`config.mk`:
```
export PLATFORM = asap7
export DESIGN_NAME = rst_seq_gen
export DESIGN_NICKNAME = d
export VERILOG_FILES = /design/src/rtl/rst_seq_gen_pkg.sv /design/src/rtl/rst_seq_gen_sync2.sv /design/src/rtl/rst_seq_gen.sv
export SDC_FILE = /design/constraint.sdc
export NUM_CORES = 1
export LEC_CHECK = 0
export BUFFER_PORTS_ARGS = -buffer_cell BUFx2_ASAP7_75t_R
export CORE_UTILIZATION = 40
export CORNER = TC
export CTS_BUF_LIST = BUFx16f_ASAP7_75t_R
export CTS_CLUSTER_DIAMETER = 8
export CTS_CLUSTER_SIZE = 40
export DETAILED_ROUTE_END_ITERATION = 12
export PLACE_DENSITY = 0.6
export SETUP_SLACK_MARGIN = 30.0
export SYNTH_ARGS = -nofsm -noshare
export SYNTH_HDL_FRONTEND = slang
export SYNTH_SLANG_ARGS = --single-unit
```
`constraint.sdc`:
```
# times in ps, capacitances in fF
create_clock -name clk -period 420 [get_ports clk]
set_clock_uncertainty 15 [all_clocks]
set_input_delay 63 -clock clk [delete_from_list [all_inputs] [get_ports clk]]
set_output_delay 63 -clock clk [all_outputs]
set_load 10 [all_outputs]
```
`src/rtl/rst_seq_gen_pkg.sv`:
```
// Shared types and sizing helpers for the reset sequencer.
// Imported by the sequencer top and its synchroniser.
package rst_seq_pkg;

  typedef enum logic [1:0] {
    ST_DEBOUNCE,
    ST_RELEASE,
    ST_RUN
  } state_e;

  localparam int LOSS_CNT_MAX = 255;

  // Bits needed for a counter spanning 0..n-1; a 1-bit floor keeps n=1 legal.
  function automatic int cnt_w(input int n);
    return (n <= 2) ? 1 : $clog2(n);
  endfunction

endpackage

```
`src/rtl/rst_seq_gen_sync2.sv`:
```
// Two-flop synchroniser with a parameterised asynchronous reset value.
module sync2 #(
  parameter logic RST_VAL = 1'b0
) (
  input  logic clk,
  input  logic reset,
  input  logic d,
  output logic q
);

  logic meta;

  always_ff @(posedge clk or posedge reset) begin
    if (reset) begin
      meta <= RST_VAL;
      q    <= RST_VAL;
    end else begin
      meta <= d;
      q    <= meta;
    end
  end

endmodule

```
`src/rtl/rst_seq_gen.sv`:
```
// Reset sequencer: debounces board reset and PLL lock, releases NCH channel
// resets in staggered order, and drives a divided clock/enable for slow logic.
module rst_seq_gen
  import rst_seq_pkg::*;
#(
  parameter int NCH       = 3,
  parameter int DEB_LEN   = 8,
  parameter int STAGE_DLY = 16,
  parameter int DIV       = 2
) (
  input  logic           clk,
  input  logic           reset,
  input  logic           ext_reset_n,
  input  logic           pll_lock,
  output logic [NCH-1:0] rst_n_out,
  output logic           seq_done,
  output logic           div_clk,
  output logic           div_en,
  output logic [7:0]     lock_loss_cnt
);

  localparam int DW = cnt_w(DEB_LEN);
  localparam int SW = cnt_w(STAGE_DLY);
  localparam int IW = cnt_w(NCH);
  localparam int VW = cnt_w(DIV);

  localparam logic [DW-1:0] DEB_MAX  = DW'(DEB_LEN - 1);
  localparam logic [SW-1:0] STG_MAX  = SW'(STAGE_DLY - 1);
  localparam logic [IW-1:0] IDX_LAST = IW'(NCH - 1);
  localparam logic [VW-1:0] DIV_MAX  = VW'(DIV - 1);
  localparam logic [VW-1:0] DIV_HALF = VW'(DIV / 2 - 1);
  localparam logic [7:0]    LOSS_MAX = 8'(LOSS_CNT_MAX);

  logic ext_sync, lock_sync, good;

  sync2 #(.RST_VAL(1'b0)) u_sync_ext (
    .clk   (clk),
    .reset (reset),
    .d     (ext_reset_n),
    .q     (ext_sync)
  );

  sync2 #(.RST_VAL(1'b0)) u_sync_lock (
    .clk   (clk),
    .reset (reset),
    .d     (pll_lock),
    .q     (lock_sync)
  );

  assign good = ext_sync & lock_sync;

  state_e          state_q, state_d;
  logic [DW-1:0]   deb_cnt;
  logic [SW-1:0]   stage_cnt;
  logic [IW-1:0]   idx;
  logic [VW-1:0]   div_cnt;
  logic            abort, wrap, last;

  assign last = (idx == IDX_LAST);

  always_comb begin
    state_d = state_q;
    abort   = 1'b0;
    wrap    = 1'b0;
    case (state_q)
      ST_DEBOUNCE: begin
        if (good && deb_cnt == DEB_MAX) state_d = ST_RELEASE;
      end
      ST_RELEASE: begin
        if (!good) begin
          abort   = 1'b1;
          state_d = ST_DEBOUNCE;
        end else if (stage_cnt == STG_MAX) begin
          wrap = 1'b1;
          if (last) state_d = ST_RUN;
        end
      end
      ST_RUN: begin
        if (!good) begin
          abort   = 1'b1;
          state_d = ST_DEBOUNCE;
        end
      end
      default: state_d = ST_DEBOUNCE;
    endcase
  end

  always_ff @(posedge clk or posedge reset) begin
    if (reset) state_q <= ST_DEBOUNCE;
    else       state_q <= state_d;
  end

  always_ff @(posedge clk or posedge reset) begin
    if (reset) begin
      deb_cnt       <= '0;
      stage_cnt     <= '0;
      idx           <= '0;
      rst_n_out     <= '0;
      seq_done      <= 1'b0;
      lock_loss_cnt <= '0;
    end else if (abort) begin
      deb_cnt   <= '0;
      stage_cnt <= '0;
      idx       <= '0;
      rst_n_out <= '0;
      seq_done  <= 1'b0;
      // One increment per abort even when board reset drops at the same time.
      if (!lock_sync && lock_loss_cnt != LOSS_MAX)
        lock_loss_cnt <= lock_loss_cnt + 8'd1;
    end else begin
      case (state_q)
        ST_DEBOUNCE: begin
          stage_cnt <= '0;
          idx       <= '0;
          if (!good || deb_cnt == DEB_MAX) deb_cnt <= '0;
          else                             deb_cnt <= deb_cnt + 1'b1;
        end
        ST_RELEASE: begin
          if (wrap) begin
            stage_cnt <= '0;
            for (int k = 0; k < NCH; k++)
              if (idx == IW'(k)) rst_n_out[k] <= 1'b1;
            if (last) seq_done <= 1'b1;
            else      idx      <= idx + 1'b1;
          end else begin
            stage_cnt <= stage_cnt + 1'b1;
          end
        end
        default: ;
      endcase
    end
  end

  // Divider only runs once channel 0 is out of reset; abort clears it alongside.
  always_ff @(posedge clk or posedge reset) begin
    if (reset) begin
      div_cnt <= '0;
      div_clk <= 1'b0;
      div_en  <= 1'b0;
    end else if (abort || !rst_n_out[0]) begin
      div_cnt <= '0;
      div_clk <= 1'b0;
      div_en  <= 1'b0;
    end else begin
      div_cnt <= (div_cnt == DIV_MAX) ? '0 : div_cnt + 1'b1;
      div_en  <= (div_cnt == DIV_MAX);
      if (div_cnt == DIV_HALF || div_cnt == DIV_MAX) div_clk <= ~div_clk;
    end
  end

endmodule

```
Word-level counts from Yosys, hierarchy flattened
Cells that the tools add are included.
{"block": "word_totals", "rom_bits": 0, "ff_bits": 30, "out_inout_bits": 14, "mem_bits_rw": 0, "memories": 0, "wordCells": 93, "latchBits": 0, "input_bits": 4}
{"block": "op_classes", "order_cmp": 0, "n_shift": 0, "n_reduce_logical": 23, "n_div": 0, "mux": 34, "addsub": 5, "eq_ne": 13, "bitwise": 2, "n_mul": 0}
{"cell": "two-way mux 3 bit", "count": 6}
{"cell": "two-way mux 2 bit", "count": 8}
{"cell": "two-way mux 1 bit", "count": 15}
{"cell": "!= test 3 bit, second input constant", "count": 4}
{"cell": "AND reduction 3 bit", "count": 4}
{"cell": "nonzero test 2 bit", "count": 6}
{"cell": "adder 8 x 1 -> 8 bit, second input constant", "count": 1}
{"cell": "two-way mux 4 bit", "count": 2}
{"cell": "!= test 8 bit, second input constant", "count": 1}
{"cell": "case mux 4 bit (2 select lines)", "count": 1}
{"cell": "case mux 2 bit (3 select lines)", "count": 1}
{"cell": "adder 4 x 1 -> 4 bit, second input constant", "count": 1}
{"cell": "equality test 2 x 1 -> 1 bit, second input constant", "count": 2}
{"cell": "equality test 2 bit, second input constant", "count": 2}
{"cell": "equality test 4 bit, second input constant", "count": 1}
{"cell": "zero test 2 bit", "count": 2}
{"cell": "!= test 2 bit, second input constant", "count": 2}
{"cell": "case mux 2 bit (2 select lines)", "count": 1}
{"cell": "AND reduction 4 bit", "count": 1}
{"cell": "adder 3 x 1 -> 3 bit, second input constant", "count": 1}
{"cell": "equality test 3 bit, second input constant", "count": 1}
{"cell": "zero test 1 bit", "count": 3}
{"cell": "nonzero test 3 bit", "count": 1}
{"cell": "adder 2 x 1 -> 2 bit, second input constant", "count": 1}
{"cell": "7 further kinds", "count": 9}

Logic depth before layout (Yosys ltp)
{"block": "depth", "depth_word": 7, "ltp_mapped": 6, "ltp_nobuf": 4}

Hierarchy
Synthesis repeated with hierarchy kept, for this count alone.
{"block": "unflattened", "hier_cells": 146, "area_unflattened_um2": 21.345}
{"mod": "rst_seq_gen", "cells_each": 134, "n_inst": 1, "area_each_um2": 19.304, "seq_area_each_um2": 9.477}
{"mod": "sync2", "cells_each": 6, "n_inst": 2, "area_each_um2": 1.021, "seq_area_each_um2": 0.758}

Worst setup path after synthesis
Ideal clock, no wire load.
{"block": "synth_timing", "path_kind": "flip-flop to flip-flop", "start": "register lock_loss_cnt[0]", "end": "register lock_loss_cnt[4]", "setup_ps": 28.6, "path_stages_with_launch": 5, "t_required_ps": 376.4, "t_arrival_ps": 226.7, "n_path_buf": 0, "synth_period_minus_slack_ps": 270.3, "setup_slack_ps": 149.7, "path_cell_list": "DFFASRHQNx1 INVx1 AND3x1 AND4x1 XNOR2x1"}
{"block": "synth_between", "elab_chain_len": 3, "word_cells_on_any_way": 4, "classes_between": "add/sub: 1; eq/ne: 1; reduce/logical: 2"}
{"item": "from (decl)", "line_no": "rst_seq_gen.sv:19", "text": "output logic [7:0] lock_loss_cnt"}
{"item": "from (signal assigned)", "line_no": "rst_seq_gen.sv:109", "text": "lock_loss_cnt <= lock_loss_cnt + 8'd1;"}
{"item": "branches (longest 3 deep; another with adder 8 x 1 -> 8 bit)"}
Several ways; the timed one is not identified.
A chain may end at the register's enable or synchronous reset.

Final worst setup path
{"block": "layout_timing", "start": "register state_q[0]", "end": "register lock_loss_cnt[4]"}
{"block": "layout_between", "elab_chain_len": 4, "word_cells_on_any_way": 5, "classes_between": "eq/ne: 2; mux: 1; reduce/logical: 2"}
{"item": "from (decl)", "line_no": "rst_seq_gen.sv:52", "text": "state_e state_q, state_d;"}
{"item": "from (signal assigned)", "line_no": "rst_seq_gen.sv:90", "text": "else state_q <= state_d;"}
{"item": "equality test 2 x 1 -> 1 bit / equality test 2 bit (equally long branches)", "line_no": "rst_seq_gen.sv:65", "text": "case (state_q)"}
{"item": "OR reduction 2 bit (no source line) *"}
{"item": "two-way mux 1 bit *"}
{"item": "AND reduction 2 bit (no source line) *"}
Every way passes the cells marked *; elsewhere a longest branch is shown, timed or not.

==> flow_summary.yaml <==
run_status:
  status: "finished, final reports clean"
clock_network:
  root_buffer: "BUFx16f"
  htreeDepth: 2
  clk_pin_slew_ps: 9
  ctsHoldBuffers: 0
  clock_path_buffers: 2
  postCtsSetupRepairBufs: 0
  cts_tree: "built"
  cts_inserted_buffers: 5
  clk_latency_ps: 39
  cts.sinks: 29
  cts_resized: 0
worst_setup_path:
  crit_path_end_kind: "register"
  start_kind: "register"
  arrival_ps: 273
  critPathKind: "register to register"
  critPathMaxFanout: 9
  max_stage_delay_ps: 91
  worst_path_max_delay_cell: "DFFASRHQNx1"
  path_cells: "XOR2x1 > AND3x1 > AND4x1 > XNOR2x1"
  crit_required_ps: 423
  timing.reg2reg.setup_slack_ps: 150
pwr:
  vdd_drop_max_uv: 2140
  power_density_mw_per_mm2: 7510
  p_leak_nw: 20.0
yosys:
  synth_area_per_cell_um2: 0.148
  syn_inst: 140
  syn_area_um2: 20.7
  synth_seq_cells: 29
  yosys_warnings: 1
  yosysUniqueCellTypes: 26
  yosysSeqAreaShare_pct: 53.0
sta:
  worst_pin_slew_ps: 241
  rsz0062_at_grt: "false"
  fmax_mhz: 3700
  period_minus_slack_ps: 270
  finalMaxSlewViolations: 0
  max_slew_margin_pct: 24.7
  finalHoldViolations: 0
  setup_violations: 0
  tns_ps: 0
  post-route-period-util_pct: 64.3
global_routing:
  grt-ovfl-total: 0
  grt_usage_pct: 5.30
  grt_pass1_wl_um: 576
  grt_max_degree: 30
  grt_pass1_vias: 1258
detailed_routing:
  via_count: 1309
  wl_per_cell_um: 1.38
  ant_nets: 0
  viasPerCell: 5.41
  dr.first_iter.drc_count: 21
  routed_wl_um: 334
  drc: 0
  first_pass_iters: 2
finish:
  nNetsFinal: 193
  fillCellCount: 273
  layout.cell_area.non_filler_um2: 26.2
  synthToLayoutAreaGrowth_pct: 26.4
  insertedDiodeCount: 0
  ff_latch_area_um2: 11.0
  drive_gt1_share_pct: 26.3
  multi_input_area_um2: 8.18
  post-route-util_pct: 52.4
min_path:
  hold_path_class: "input pin to register"
die:
  start_util_pct: 41.5
  std_cell_rows: 26
  die_area_um2: 84.7
  boundaryPins: 18
  die_w_um: 9.20
  core_area_um2: 50.0
  die_h_um: 9.20
run:
  cap_violations: 0
place:
  io_buffers: 17
  placed_area_um2: 24.4
  dp_hpwl_um: 254
  place.gp.congestion: 0.527
routing by layer:
metal  vias up  wire, um  track usage, %
M2         727       129            10.9
M6           0         0               0
M7           -         0               0
M1         519         -               -
M4          17        17            2.43
M5           0        12            1.99
M3          46       174            10.6
report_power, final:
| part | switching [mW] | leakage [nW] | internal, mW |
|---|---|---|---|
| combinational | 0.00885 | 13.0 | 0.00711 |
| clock | 0.0386 | 2.76 | 0.0844 |
| sequential | 0.00393 | 4.26 | 0.0540 |
| total | 0.0514 | 20.0 | 0.145 |
cell usage after synthesis, drive strengths merged:
library cell	n	area share [%]
AND2	8	3.4
AND3	4	1.7
AND4	3	1.5
AO21	9	3.8
AO32	1	0.56
AOI21	5	2.8
AOI211	1	0.84
BUF	3	1.5
DFFASRHQN	29	53
INV	28	5.9
NAND2	1	0.42
NOR2	6	2.5
NOR3	1	0.77
OA21	10	4.9
OAI21	4	2.2
OR2	4	1.7
OR3	11	4.7
OR4	2	0.98
OR5	3	1.7
TIEHI	1	0.21
XNOR2	5	4.1
XOR2	1	0.84
critical path, delay by kind of cell (launching register included):
family / cells / cell delay, ps
AND/OR/NAND/NOR: 2 / 82
XOR/XNOR: 2 / 60
flip-flops: 1 / 91
path summary, 6_finish.rpt:
check	start	end	depth (start not counted)
setup / recovery	state_q[0]	lock_loss_cnt[4]	4
hold / removal	ext_reset_n	u_sync_ext.meta	1
setup reg to reg	state_q[0]	lock_loss_cnt[4]	4
hold reg to reg	u_sync_lock.meta	u_sync_lock.q	1
max in group asynchronous	reset	deb_cnt[1]	2
min in group asynchronous	reset	div_cnt	2
registers in the layout, summed over array words and instances (netlist names):
signal / count
lock_loss_cnt: 8
stage_cnt: 4
deb_cnt: 3
rst_n_out: 3
idx: 2
state_q: 2
div_clk: 1
div_cnt: 1
div_en: 1
u_sync_ext.meta: 1
u_sync_ext.q: 1
u_sync_lock.meta: 1
u_sync_lock.q: 1
layout by cell type (no fill, tap or decap):
cell and instances:
AOI21x1 5, BUFx16f 5, NAND2x1 1, OR2x2 4
AO21x1 9, BUFx2 17, AND4x1 3, AND3x1 4
INVx3 2, XNOR2x1 3, XOR2x1 1, OR3x1 10
XNOR2x2 2, OR4x1 2, OR3x2 1, AO32x1 1
DFFASRHQNx1 29, AOI211x1 1, TIEHIx1 29, OAI21x1 4
INVx2 1, OR5x1 3, AND2x2 8, INVx1 28
NOR3x1 1, OA21x2 10, NOR2x1 6
layout make-up:
| class | instances | area share, % |
|---|---|---|
| timing repair buffer | 17 | 4.72 |
| tie | 29 | 4.84 |
| clock buffer | 5 | 6.11 |
| tap | 52 | 5.78 |
| inverter | 28 | 4.67 |
| multi-input combinational | 79 | 31.2 |
| clock inverter | 3 | 0.778 |
| sequential | 29 | 41.9 |
logic make-up after synthesis:
kind of cell	after synthesis	synth area share (%)
xor+xnor	6	4.92
buf+inv	31	7.38
other cells	1	0.211
simple gates	43	19.3
flops	29	53.0
compound gates	30	15.2
metrics by stage:
stage	worst slack [ps]	hold slack [ps]	power (mW)	instances
after detailed placement	146	32.7	0.0747	234
final	150	11.3	0.197	242
after floorplan	150	31.6	0.0722	168
after global routing	142	9.86	0.203	242
after CTS	149	10.6	0.198	242
after global placement	150	32.6	0.0743	234
No activity file was read; power rests on OpenSTA's default activity.
